<file path="config.mk">
export PLATFORM = asap7
export DESIGN_NAME = m_multicycle_control_unit
export DESIGN_NICKNAME = d
export VERILOG_FILES = /design/src/rtl/m_multicycle_control_unit.sv
export SDC_FILE = /design/constraint.sdc
export NUM_CORES = 1
export LEC_CHECK = 0
export BUFFER_PORTS_ARGS = -buffer_cell BUFx3_ASAP7_75t_R
export CAP_MARGIN = 20
export CORE_MARGIN = 1.5
export CORE_UTILIZATION = 46
export CORNER = WC
export CTS_CLUSTER_SIZE = 24
export DETAILED_ROUTE_END_ITERATION = 16
export MAX_ROUTING_LAYER = M5
export PLACE_DENSITY = 0.71
export SYNTH_ARGS = -nofsm -noshare
export SYNTH_HDL_FRONTEND = slang
export SYNTH_SLANG_ARGS = --single-unit
</file>
<file path="constraint.sdc">
# times in ps, capacitances in fF
create_clock -name w_clock -period 910 [get_ports w_clock]
set_input_delay 136.5 -clock w_clock [delete_from_list [all_inputs] [get_ports w_clock]]
set_output_delay 136.5 -clock w_clock [all_outputs]
set_load 5 [all_outputs]
</file>
<file path="src/rtl/m_multicycle_control_unit.sv">
// Multicycle instruction sequencer: FETCH/DECODE/EXECUTE/MEM/WRITEBACK with registered decode.
// Optional macro CU_MEM_TIMEOUT_EN bounds the MEM wait to P_MEM_TIMEOUT cycles.
module m_multicycle_control_unit #(
    parameter int P_WORD_WIDTH     = 8,
    parameter int P_REG_ADDR_WIDTH = 4,
    parameter int P_MEM_TIMEOUT    = 15
) (
    input  logic                        w_clock,
    input  logic                        w_reset,
    input  logic [P_WORD_WIDTH-1:0]     w_bus_wordin,
    input  logic                        w_instr_valid,
    input  logic                        w_cf,
    input  logic                        w_mem_ack,
    output logic                        w_instr_ready,
    output logic                        w_jump_flag,
    output logic                        w_store_word_flag,
    output logic                        w_store_pc_flag,
    output logic                        w_load_word_flag,
    output logic                        w_data_mem_write_flag,
    output logic                        w_write_back_flag,
    output logic [P_REG_ADDR_WIDTH-1:0] w_write_back_reg,
    output logic                        w_mem_req,
    output logic                        w_pc_enable,
    output logic [2:0]                  w_state,
    output logic                        w_mem_error
);

`ifdef CU_MEM_TIMEOUT_EN
    localparam bit TIMEOUT_EN = 1'b1;
`else
    localparam bit TIMEOUT_EN = 1'b0;
`endif
    localparam int TW = $clog2(P_MEM_TIMEOUT + 1);

    typedef enum logic [2:0] {
        S_FETCH     = 3'd0,
        S_DECODE    = 3'd1,
        S_EXECUTE   = 3'd2,
        S_MEM       = 3'd3,
        S_WRITEBACK = 3'd4
    } state_t;

    state_t                      state, next_state;
    logic [P_WORD_WIDTH-1:0]     ir;
    logic [3:0]                  op;
    logic [P_REG_ADDR_WIDTH-1:0] rf;
    logic                        d_jump, d_store_word, d_store_pc, d_load_word, d_wb;
    logic [P_REG_ADDR_WIDTH-1:0] d_reg;
    logic                        jump_q, store_word_q, store_pc_q, load_word_q, wb_q;
    logic [P_REG_ADDR_WIDTH-1:0] reg_q;
    logic [TW-1:0]               timer;
    logic                        timeout, mem_error_q;

    assign op = ir[P_WORD_WIDTH-1 -: 4];
    assign rf = ir[P_REG_ADDR_WIDTH-1:0];

    // Decode priority: all-ones register field overrides every opcode.
    always_comb begin
        d_jump       = 1'b0;
        d_store_word = 1'b0;
        d_store_pc   = 1'b0;
        d_load_word  = 1'b0;
        d_wb         = 1'b0;
        d_reg        = '0;
        if ((&rf) || op == 4'b1011 || op == 4'b1100) begin
            d_wb  = 1'b1;
            d_reg = '1;
        end else begin
            case (op)
                4'b1110: begin d_store_word = 1'b1; d_reg = rf; end
                4'b1101: begin d_load_word = 1'b1; d_wb = 1'b1; d_reg = rf; end
                4'b1010: begin d_jump = 1'b1; d_store_pc = 1'b1; d_wb = 1'b1; d_reg = rf; end
                4'b1001: begin d_jump = w_cf; d_reg = rf; end
                4'b0111, 4'b1000: d_reg = rf;
                4'b0000: d_reg = '0;
                default: begin d_wb = 1'b1; d_reg = rf; end
            endcase
        end
    end

    always_ff @(posedge w_clock or posedge w_reset) begin
        if (w_reset) begin
            state <= S_FETCH;
        end else begin
            state <= next_state;
        end
    end

    always_comb begin
        next_state            = state;
        w_instr_ready         = 1'b0;
        w_pc_enable           = 1'b0;
        w_mem_req             = 1'b0;
        w_data_mem_write_flag = 1'b0;
        w_write_back_flag     = 1'b0;
        timeout               = 1'b0;
        unique case (state)
            S_FETCH: begin
                w_instr_ready = 1'b1;
                if (w_instr_valid) next_state = S_DECODE;
            end
            S_DECODE: next_state = S_EXECUTE;
            S_EXECUTE: begin
                if (load_word_q || store_word_q) begin
                    next_state = S_MEM;
                end else if (wb_q) begin
                    next_state = S_WRITEBACK;
                end else begin
                    next_state  = S_FETCH;
                    w_pc_enable = 1'b1;
                end
            end
            S_MEM: begin
                w_mem_req             = 1'b1;
                w_data_mem_write_flag = store_word_q;
                if (w_mem_ack) begin
                    if (load_word_q) begin
                        next_state = S_WRITEBACK;
                    end else begin
                        next_state  = S_FETCH;
                        w_pc_enable = 1'b1;
                    end
                end else if (TIMEOUT_EN && timer == '0) begin
                    timeout    = 1'b1;
                    next_state = S_FETCH;
                end
            end
            S_WRITEBACK: begin
                w_write_back_flag = 1'b1;
                w_pc_enable       = 1'b1;
                next_state        = S_FETCH;
            end
            default: next_state = S_FETCH;
        endcase
    end

    // Decoded flags live from EXECUTE until the return to FETCH.
    always_ff @(posedge w_clock or posedge w_reset) begin
        if (w_reset) begin
            ir           <= '0;
            jump_q       <= 1'b0;
            store_word_q <= 1'b0;
            store_pc_q   <= 1'b0;
            load_word_q  <= 1'b0;
            wb_q         <= 1'b0;
            reg_q        <= '0;
            timer        <= '0;
            mem_error_q  <= 1'b0;
        end else begin
            mem_error_q <= timeout;
            if (state == S_FETCH && w_instr_valid) ir <= w_bus_wordin;
            if (state == S_EXECUTE) begin
                timer <= TW'(P_MEM_TIMEOUT - 1);
            end else if (state == S_MEM && timer != '0) begin
                timer <= timer - 1'b1;
            end
            if (state == S_DECODE) begin
                jump_q       <= d_jump;
                store_word_q <= d_store_word;
                store_pc_q   <= d_store_pc;
                load_word_q  <= d_load_word;
                wb_q         <= d_wb;
                reg_q        <= d_reg;
            end else if (next_state == S_FETCH) begin
                jump_q       <= 1'b0;
                store_word_q <= 1'b0;
                store_pc_q   <= 1'b0;
                load_word_q  <= 1'b0;
                wb_q         <= 1'b0;
                reg_q        <= '0;
            end
        end
    end

    assign w_jump_flag       = jump_q;
    assign w_store_word_flag = store_word_q;
    assign w_store_pc_flag   = store_pc_q;
    assign w_load_word_flag  = load_word_q;
    assign w_write_back_reg  = reg_q;
    assign w_state           = state;
    assign w_mem_error       = TIMEOUT_EN & mem_error_q;

endmodule

</file>
==> results of run 1 <==
[area by class of cell]
| cell class | count | area, µm² | share of cell area, % |
|---|---|---|---|
| clock buffers | 4 | 0.394 | 1.95 |
| inverters | 20 | 0.933 | 4.62 |
| multi-input cells | 65 | 6.68 | 33.1 |
| flip-flops and latches | 20 | 7.58 | 37.6 |
| well taps | 42 | 1.22 | 6.07 |
| tie cells | 21 | 0.919 | 4.55 |
| repair buffers | 28 | 2.45 | 12.1 |
[critical path, delay by kind of cell (launching register included)]
family / cells / cell delay [ps]
flops: 1 / 129
simple gates: 2 / 80
compound gates: 1 / 39
buf+inv: 2 / 62
[synthesized netlist by cell type (all sizes together)]
cell / number
BUF: 9
AO21: 5
NAND2: 10
OR3: 1
AND4: 3
OR2: 3
NOR2: 2
OA211: 2
AND2: 2
TIEHI: 1
OAI21: 3
INV: 20
OR4: 5
TIELO: 1
DFFASRHQN: 20
OAI22: 6
AO32: 4
AOI21: 1
AND3: 6
OA21: 12
[kinds of logic (layout without fill, tap and decap cells)]
kind of cell | Yosys count | in the layout | synth area share, %
other | 2 | 21 | 0.542
AO/OA/AOI/OAI | 33 | 33 | 22.9
buffers and inverters | 29 | 52 | 11.2
AND/OR/NAND/NOR | 32 | 32 | 18.4
flip-flops | 20 | 20 | 46.9
[worst min-delay path by stage]
stage | start | to | depth (start not counted)
after detailed placement | w_write_back_reg[0] | w_write_back_reg[0] | 1
after floorplan | w_write_back_reg[0] | w_write_back_reg[0] | 1
final | w_write_back_reg[0] | w_write_back_reg[0] | 1
after global placement | w_write_back_reg[3] | w_write_back_reg[3] | 1
after global routing | w_write_back_reg[0] | w_write_back_reg[0] | 1
after CTS | w_write_back_reg[0] | w_write_back_reg[0] | 1
[layer usage]
layer / global-route usage (%) / routed length [µm] / vias up
M1: - / - / 451
M2: 9.92 / 114 / 617
M3: 8.67 / 137 / 80
M4: 1.72 / 21 / 22
M5: 1.66 / 14 / 0
M6: - / 0 / 0
M7: - / 0 / -
[power by group]
group | leakage [nW] | switching (W) | total (W) | internal [W]
sequential | 45.5 | 0.00000953 | 0.0000389 | 0.0000293
combinational | 152 | 0.0000349 | 0.0000644 | 0.0000294
clock | 6.13 | 0.00000618 | 0.0000117 | 0.00000554
total | 204 | 0.0000506 | 0.000115 | 0.0000642
[per-stage QoR]
step	utilization (%)	cell area, µm²	std cells
floorplan	-	17.0	135
global placement	59.3	19.8	196
detailed placement	59.3	19.8	196
CTS	60.5	20.2	200
global route	60.5	20.2	200
finish	60.5	20.2	200
==> metrics.cfg, run 1 <==
[layout]
flow.area_growth_from_synthesis_pct=24.9
final_cell_mix=28 x BUFx3_ASAP7_75t_R, 20 x DFFASRHQNx1_ASAP7_75t_R, 20 x TIEHIx1_ASAP7_75t_R, 18 x INVx1_ASAP7_75t_R, 12 x OA21x2_ASAP7_75t_R
number_of_flip_flops_in_the_largest_register=8
n_antenna_cell=0
layout.cells.most_common=BUFx3_ASAP7_75t_R
final.fill_count=189
post_route_cells_drive_above_1_share_pct=34.2
final_nets=172

[timing]
unrepaired_setup_endpoints_after_global_routing=no
finalSetupViolations=0
max_slew_margin_pct=20.5
worst_pin_slew_ps=254
setup_tns_ps=0
worst_clock_skew_ps=6.97
worst_case_setup_margin_in_the_final_layout_ps=394
whs_ps=81.4
period_needed_ps=516
timing.final.max_slew_violations=0
report.final.hold_viol_count=0
finalCritPeriodShare_pct=56.7
max_freq_ghz=1.94

[hold_path]
min_path_type=reg2reg

[floorplan]
die_width_um=8.93
die_height_um=8.93
core_area_um2=33.4
floorplan.die_area_um2=79.7
core.rowCount=21
io_pins=30
initial_utilization_pct=48.4

[cts]
clkSinkCount=20
postCtsResizedCells=0
ctsRootBufferMaster=BUFx2_ASAP7_75t_R
cts-root-to-sink-buffers=2
post-cts-setup-buffer-count=0
clkTransAtPathRegs_ps=54
postCtsHoldBufs=0
cts_made_buffers=3
clk-insertion-delay-late_ps=69
cts_tree=built
clock_tree.htree_level_count=1

[synthesis]
synth_sequential_area_ratio_pct=46.9
synth-seq-cells=20
synth_cells=116
yosys_warnings=1
share_of_the_synthesized_area_in_the_top_cell_type_pct=46.9
avgSynthCellArea_um2=0.139
synth.cell_area_um2=16.2
synth_top_cells_by_area=DFFASRHQNx1_ASAP7_75t_R 47%, OA21x2_ASAP7_75t_R 7.6%, NAND2x1_ASAP7_75t_R 5.4%, OAI22x1_ASAP7_75t_R 5.4%, INVx1_ASAP7_75t_R 4.9%
synth_area_leader_cell=DFFASRHQNx1_ASAP7_75t_R
synth.lib_cells_used.distinct=24

[worst_setup_path]
r2r_setup_slack_ps=528
largest_stage_delay_on_the_critical_path_ps=129
worstPathRequired_ps=774
r2r-start=w_state[0]
crit_path_start_kind=flip-flop
cp_slowest_cell=DFFASRHQNx1_ASAP7_75t_R
crit_chain=INVx4, AND4x1, AO32x1, OR2x2, BUFx3
reg2reg_depth=4
critPathArrivalTime_ps=380
endpoint_kind=output port
cp-endpoint=w_pc_enable
critical_path_peak_fanout=6
worst_setup_path_startpoint=w_state[0]
regToRegEndpoint=w_write_back_reg[1]
worst_setup_path_category=reg2out

[outcome]
status=complete, no violations

[power_and_ir_drop]
power.ir.vdd_worst_mv=2.87
power_w=0.000115
cellPowerDensity_nw_per_um2=5700
leakagePower_nw=204

[placed_design]
number_of_buffers_added_on_ports=28
detailedPlacementHpwl_um=238
gp_congestion=0.507
post-place-ws_ps=466

[routing]
drc=0
drtAntennaViolNets=0
vias_per_cell=5.85
drt-wirelength-per-cell_um=1.44
via_count=1170
drt_iter0_drc=53
post_detailed_routing_wire_length_um=287
count_of_tritonroute_iterations_in_the_first_routing_pass=2

[run]
drv.max_cap_violation_count=0

[global_route]
groute.usage.overall_pct=5.85
grt.overflow.total=0
grt_pass1_vias=1085
grt_pass1_wl_um=466
grt_start_max_net_pins=21

(Power assumes the default switching activity.)
==> run 2: changes to the inputs <==
--- a/config.mk
+++ b/config.mk
@@ -13,7 +13,7 @@
 export CTS_CLUSTER_SIZE = 24
 export DETAILED_ROUTE_END_ITERATION = 16
 export MAX_ROUTING_LAYER = M5
-export PLACE_DENSITY = 0.71
+export PLACE_DENSITY = 0.74
 export SYNTH_ARGS = -nofsm -noshare
 export SYNTH_HDL_FRONTEND = slang
 export SYNTH_SLANG_ARGS = --single-unit
==> constraint.sdc (replaced) <==
# times in ps, capacitances in fF
create_clock -name w_clock -period 430 [get_ports w_clock]
set_input_delay 64.5 -clock w_clock [delete_from_list [all_inputs] [get_ports w_clock]]
set_output_delay 64.5 -clock w_clock [all_outputs]
set_load 5 [all_outputs]
==> metrics.cfg, run 2 (synthesis gave the netlist of run 1 again) <==
[power_and_ir_drop]
comb_power_share_pct=60.2
leakagePower_nw=214
power.internal_w=0.000137
clock_network_fraction_of_total_power_pct=7.2
power.ir.vdd_worst_mv=7.44
netSwitchingPower_w=0.000109
power_switching_share_pct=44.2
sequential_group_share_of_total_power_pct=32.6
cellPowerDensity_nw_per_um2=11900

[floorplan]
die_width_um=8.93
io_pins=30
floorplan.die_area_um2=79.7
core_area_um2=33.4
core.rowCount=21
die_height_um=8.93
initial_utilization_pct=48.4

[cts]
clk-insertion-delay-late_ps=67
clock_tree.htree_level_count=1
cts_tree=built
clkTransAtPathRegs_ps=49
postCtsHoldBufs=0
cts_made_buffers=3
ctsRootBufferMaster=BUFx2_ASAP7_75t_R
cts-root-to-sink-buffers=2
clkSinkCount=20

[routing]
drc=0
via_count=1164
top_layer_used=M5
post_detailed_routing_wire_length_um=292
drt-wirelength-per-cell_um=1.42
m3_wirelength_um=142
drt_iter0_drc=50
m4RoutedLength_um=19
drtAntennaViolNets=0
vias_per_cell=5.65
m2Wirelength_um=113
count_of_tritonroute_iterations_in_the_first_routing_pass=3

[placed_design]
number_of_buffers_added_on_ports=28
detailedPlacementHpwl_um=238
gp_congestion=0.519

[timing]
whs_ps=20.5
finalCritPeriodShare_pct=97.9
worst_clock_skew_ps=5.85
timing.final.max_slew_violations=0
report.final.hold_viol_count=0
finalSetupViolations=0
unrepaired_setup_endpoints_after_global_routing=yes
max_freq_ghz=2.38
worst_pin_slew_ps=249
max_slew_margin_pct=22.2
setup_tns_ps=0
period_needed_ps=421

[layout]
number_of_flip_flops_in_the_largest_register=8
final_nets=179
final_cell_mix=27 x BUFx3_ASAP7_75t_R, 20 x DFFASRHQNx1_ASAP7_75t_R, 20 x TIEHIx1_ASAP7_75t_R, 18 x INVx1_ASAP7_75t_R, 12 x OA21x2_ASAP7_75t_R
layout.cells.most_common=BUFx3_ASAP7_75t_R
final.fill_count=177
multi_input_area_um2=6.69
flow.area_growth_from_synthesis_pct=27.9
ff_latch_area_um2=7.58
post_route_cells_drive_above_1_share_pct=37.2
n_antenna_cell=0

[worst_setup_path]
worstPathRequired_ps=366
largest_stage_delay_on_the_critical_path_ps=123
worst_setup_path_category=reg2out
endpoint_kind=output port
r2r_setup_slack_ps=19
crit_chain=INVx4, AND4x1, AO32x1, OR2x2, BUFx6f
critical_path_peak_fanout=3
cpLargestDelayFamily=flip-flops
critical_path_buf_inv_count=2
critPathArrivalTime_ps=356
cp_slowest_cell=DFFASRHQNx1_ASAP7_75t_R
crit_path_start_kind=flip-flop

[global_route]
groute.usage.overall_pct=6.10
grt.overflow.total=0
grt_pass1_vias=1125
grt_pass1_wl_um=473
grt_start_max_net_pins=21

[outcome]
status=complete, no violations

[run]
drv.max_cap_violation_count=0

[hold_path]
min_path_type=in2reg

run 2: final cells by class:
cell class              instances  share of cell area [%]
flip-flops and latches         20                    36.7
tie cells                      21                    4.45
inverters                      20                    4.52
well taps                      42                    5.93
multi-input cells              65                    32.4
repair buffers                 35                    15.0
clock buffers                   3                    1.06
run 2: final timing paths:
path	startpoint	end	depth (start not counted)
setup / recovery	w_state[0]	w_pc_enable	5
hold / removal	w_bus_wordin[5]	ir[5]	2
setup reg to reg	w_state[0]	w_write_back_reg[0]	5
hold reg to reg	w_write_back_reg[1]	w_write_back_reg[1]	1
max in group asynchronous	w_reset	w_state[2]	2
min in group asynchronous	w_reset	w_store_pc_flag	2
run 2: metrics by stage:
stage                     total power [W]  utilization (%)  setup slack, ps  instance area [µm²]  std cells
after floorplan                  0.000204                -             48.7                 17.0        135
after global placement           0.000219             59.5             59.1                 19.9        197
after detailed placement         0.000221             59.5             56.5                 19.9        197
after CTS                        0.000244             61.7             6.18                 20.6        206
after global routing             0.000255             61.9            -1.80                 20.7        206
final                            0.000246             61.9             9.22                 20.7        206
run 2: what timing repair did:
item                                    CTS  global route
endpoints found under the setup margin    1             2
gates resized for setup                   0             3
setup buffers                             6             0
run 2: metal layers:
| metal | track usage (%) | vias up |
|---|---|---|
| M1 | - | 464 |
| M2 | 9.45 | 612 |
| M3 | 9.67 | 66 |
| M4 | 1.61 | 22 |
| M5 | 2.09 | 0 |
| M6 | - | 0 |
| M7 | - | - |
run 2: power groups by stage:
stage / Combinational [W] / Clock (W) / Sequential (W)
2_1_floorplan: 0.000128 / 0 / 0.0000759
3_3_place_gp: 0.000137 / 0 / 0.0000814
3_5_place_dp: 0.000139 / 0 / 0.0000819
4_1_cts: 0.000146 / 0.0000178 / 0.0000798
5_1_grt: 0.000155 / 0.0000189 / 0.0000812
6_report: 0.000148 / 0.0000177 / 0.0000800
run 2: worst reg2reg max path, stage delays in order (launching register included):
cell and delay [ps]:
DFFASRHQNx1_ASAP7_75t_R 116, BUFx2_ASAP7_75t_R 44, AND3x1_ASAP7_75t_R 65, AO32x1_ASAP7_75t_R 72
NOR2x2_ASAP7_75t_R 51, OAI22x1_ASAP7_75t_R 30
==> run 3: changes to the inputs <==
--- a/config.mk
+++ b/config.mk
@@ -5,6 +5,7 @@
 export SDC_FILE = /design/constraint.sdc
 export NUM_CORES = 1
 export LEC_CHECK = 0
+export ABC_CLOCK_PERIOD_IN_PS = 450
 export BUFFER_PORTS_ARGS = -buffer_cell BUFx3_ASAP7_75t_R
 export CAP_MARGIN = 20
 export CORE_MARGIN = 1.5
@@ -13,7 +14,7 @@
 export CTS_CLUSTER_SIZE = 24
 export DETAILED_ROUTE_END_ITERATION = 16
 export MAX_ROUTING_LAYER = M5
-export PLACE_DENSITY = 0.74
+export PLACE_DENSITY = 0.71
 export SYNTH_ARGS = -nofsm -noshare
 export SYNTH_HDL_FRONTEND = slang
 export SYNTH_SLANG_ARGS = --single-unit
==> constraint.sdc (replaced) <==
# times in ps, capacitances in fF
create_clock -name w_clock -period 450 [get_ports w_clock]
set_input_delay 67.5 -clock w_clock [delete_from_list [all_inputs] [get_ports w_clock]]
set_output_delay 67.5 -clock w_clock [all_outputs]
set_load 5 [all_outputs]
==> metrics.cfg, run 3 (synthesis gave the netlist of run 1 again) <==
[cts]
cts_made_buffers=3
cts_tree=built
postCtsHoldBufs=0
clkSinkCount=20
cts-root-to-sink-buffers=2
clock_tree.htree_level_count=1
clkTransAtPathRegs_ps=52
ctsRootBufferMaster=BUFx2_ASAP7_75t_R
clk-insertion-delay-late_ps=68

[layout]
flow.area_growth_from_synthesis_pct=26.0
final_cell_mix=27 x BUFx3_ASAP7_75t_R, 20 x DFFASRHQNx1_ASAP7_75t_R, 20 x TIEHIx1_ASAP7_75t_R, 18 x INVx1_ASAP7_75t_R, 12 x OA21x2_ASAP7_75t_R
n_antenna_cell=0
final_nets=174
post_route_cells_drive_above_1_share_pct=35.0
number_of_flip_flops_in_the_largest_register=8
layout.cells.most_common=BUFx3_ASAP7_75t_R
finish.utilization_pct=61.0

[worst_setup_path]
endpoint_kind=output port
crit_path_start_kind=flip-flop
worst_setup_path_startpoint=w_state[0]
critical_path_peak_fanout=4
reg2reg_depth=6
worst_setup_path_category=reg2out
worstPathRequired_ps=383
regToRegEndpoint=w_store_pc_flag
critPathArrivalTime_ps=366
r2r-start=w_state[0]
cp-endpoint=w_pc_enable
r2r_setup_slack_ps=50

[routing]
drt_iter0_drc=54
drtAntennaViolNets=0
vias_per_cell=5.71
post_detailed_routing_wire_length_um=290
drt-wirelength-per-cell_um=1.44
via_count=1153
drc=0
count_of_tritonroute_iterations_in_the_first_routing_pass=3

[floorplan]
floorplan.die_area_um2=79.7
core.rowCount=21
die_width_um=8.93
core_area_um2=33.4
initial_utilization_pct=48.4
die_height_um=8.93
io_pins=30

[hold_path]
whs_path_depth=2
min_path_type=in2reg

[global_route]
grt.overflow.total=0
grt_pass1_wl_um=482
grt_pass1_vias=1103
grt_start_max_net_pins=21
groute.usage.overall_pct=6.02

[timing]
worst_pin_slew_ps=252
unrepaired_setup_endpoints_after_global_routing=no
finalSetupViolations=0
period_needed_ps=434
report.final.hold_viol_count=0
timing.final.max_slew_violations=0
worst_clock_skew_ps=6.38
max_slew_margin_pct=21.2
finalCritPeriodShare_pct=96.4
setup_tns_ps=0
max_freq_ghz=2.31

[power_and_ir_drop]
leakagePower_nw=207
power.ir.vdd_worst_mv=7.18
cellPowerDensity_nw_per_um2=11500

[run]
drv.max_cap_violation_count=0

[placed_design]
gp_congestion=0.518
number_of_buffers_added_on_ports=28
detailedPlacementHpwl_um=246

[outcome]
status=complete, no violations

[run 3: area by class of cell]
class	instances	area [µm²]
Sequential cell	20	7.58
Multi-Input combinational cell	65	6.68
Clock buffer	4	0.394
Timing Repair Buffer	30	2.62
Fill cell	180	13.0
Inverter	20	0.933
Tap cell	42	1.22
Tie cell	21	0.919
[run 3: worst min path at each step]
stage	startpoint	end	slack, ps
floorplan	w_write_back_reg[0]	w_write_back_reg[0]	79
detailed placement	w_write_back_reg[0]	w_write_back_reg[0]	84
CTS	w_bus_wordin[4]	ir[4]	21
finish	w_bus_wordin[4]	ir[4]	22
global route	w_bus_wordin[5]	ir[5]	17
global placement	w_write_back_reg[0]	w_write_back_reg[0]	83
[run 3: where the power goes]
group | internal, W | switching, W | leakage, nW
logic | 0.0000612 | 0.0000718 | 155
clock network | 0.0000112 | 0.0000121 | 6.13
registers | 0.0000593 | 0.0000183 | 45.5
[run 3: metrics by stage]
| stage | hold slack, ps | std cells | setup slack [ps] | area, µm² | total power, W |
|---|---|---|---|---|---|
| finish | 21.9 | 202 | 16.2 | 20.4 | 0.000234 |
| global route | 17.4 | 202 | 0.281 | 20.4 | 0.000244 |
| CTS | 20.6 | 201 | 4.91 | 20.3 | 0.000234 |
| detailed placement | 84.5 | 197 | 72.7 | 19.9 | 0.000211 |
| global placement | 82.9 | 197 | 77.4 | 19.9 | 0.000210 |
| floorplan | 79.4 | 135 | 65.7 | 17.0 | 0.000195 |
[run 3: routing by layer]
metal  vias to the layer above  wire (µm)  GRT usage, %  share of wire [%]
M3                          62        137          9.07                 47
M5                           0         14          1.39                4.8
M1                         455          -             -                  -
M2                         617        122          10.7                 42
M4                          19         16          1.30                5.5
M6                           0          0             -                  0
M7                           -          0             -                  0
[run 3: critical path: stages, from the launching register on]
cell and delay, ps:
DFFASRHQNx1_ASAP7_75t_R 128, INVx4_ASAP7_75t_R 23, AND4x1_ASAP7_75t_R 49, AO32x1_ASAP7_75t_R 38
OR2x2_ASAP7_75t_R 29, BUFx4f_ASAP7_75t_R 30
[run 3: timing repair]
item / in CTS / in global routing
setup endpoints to repair: 0 / 1
gates resized for setup: 0 / 1
setup buffers: 0 / 1
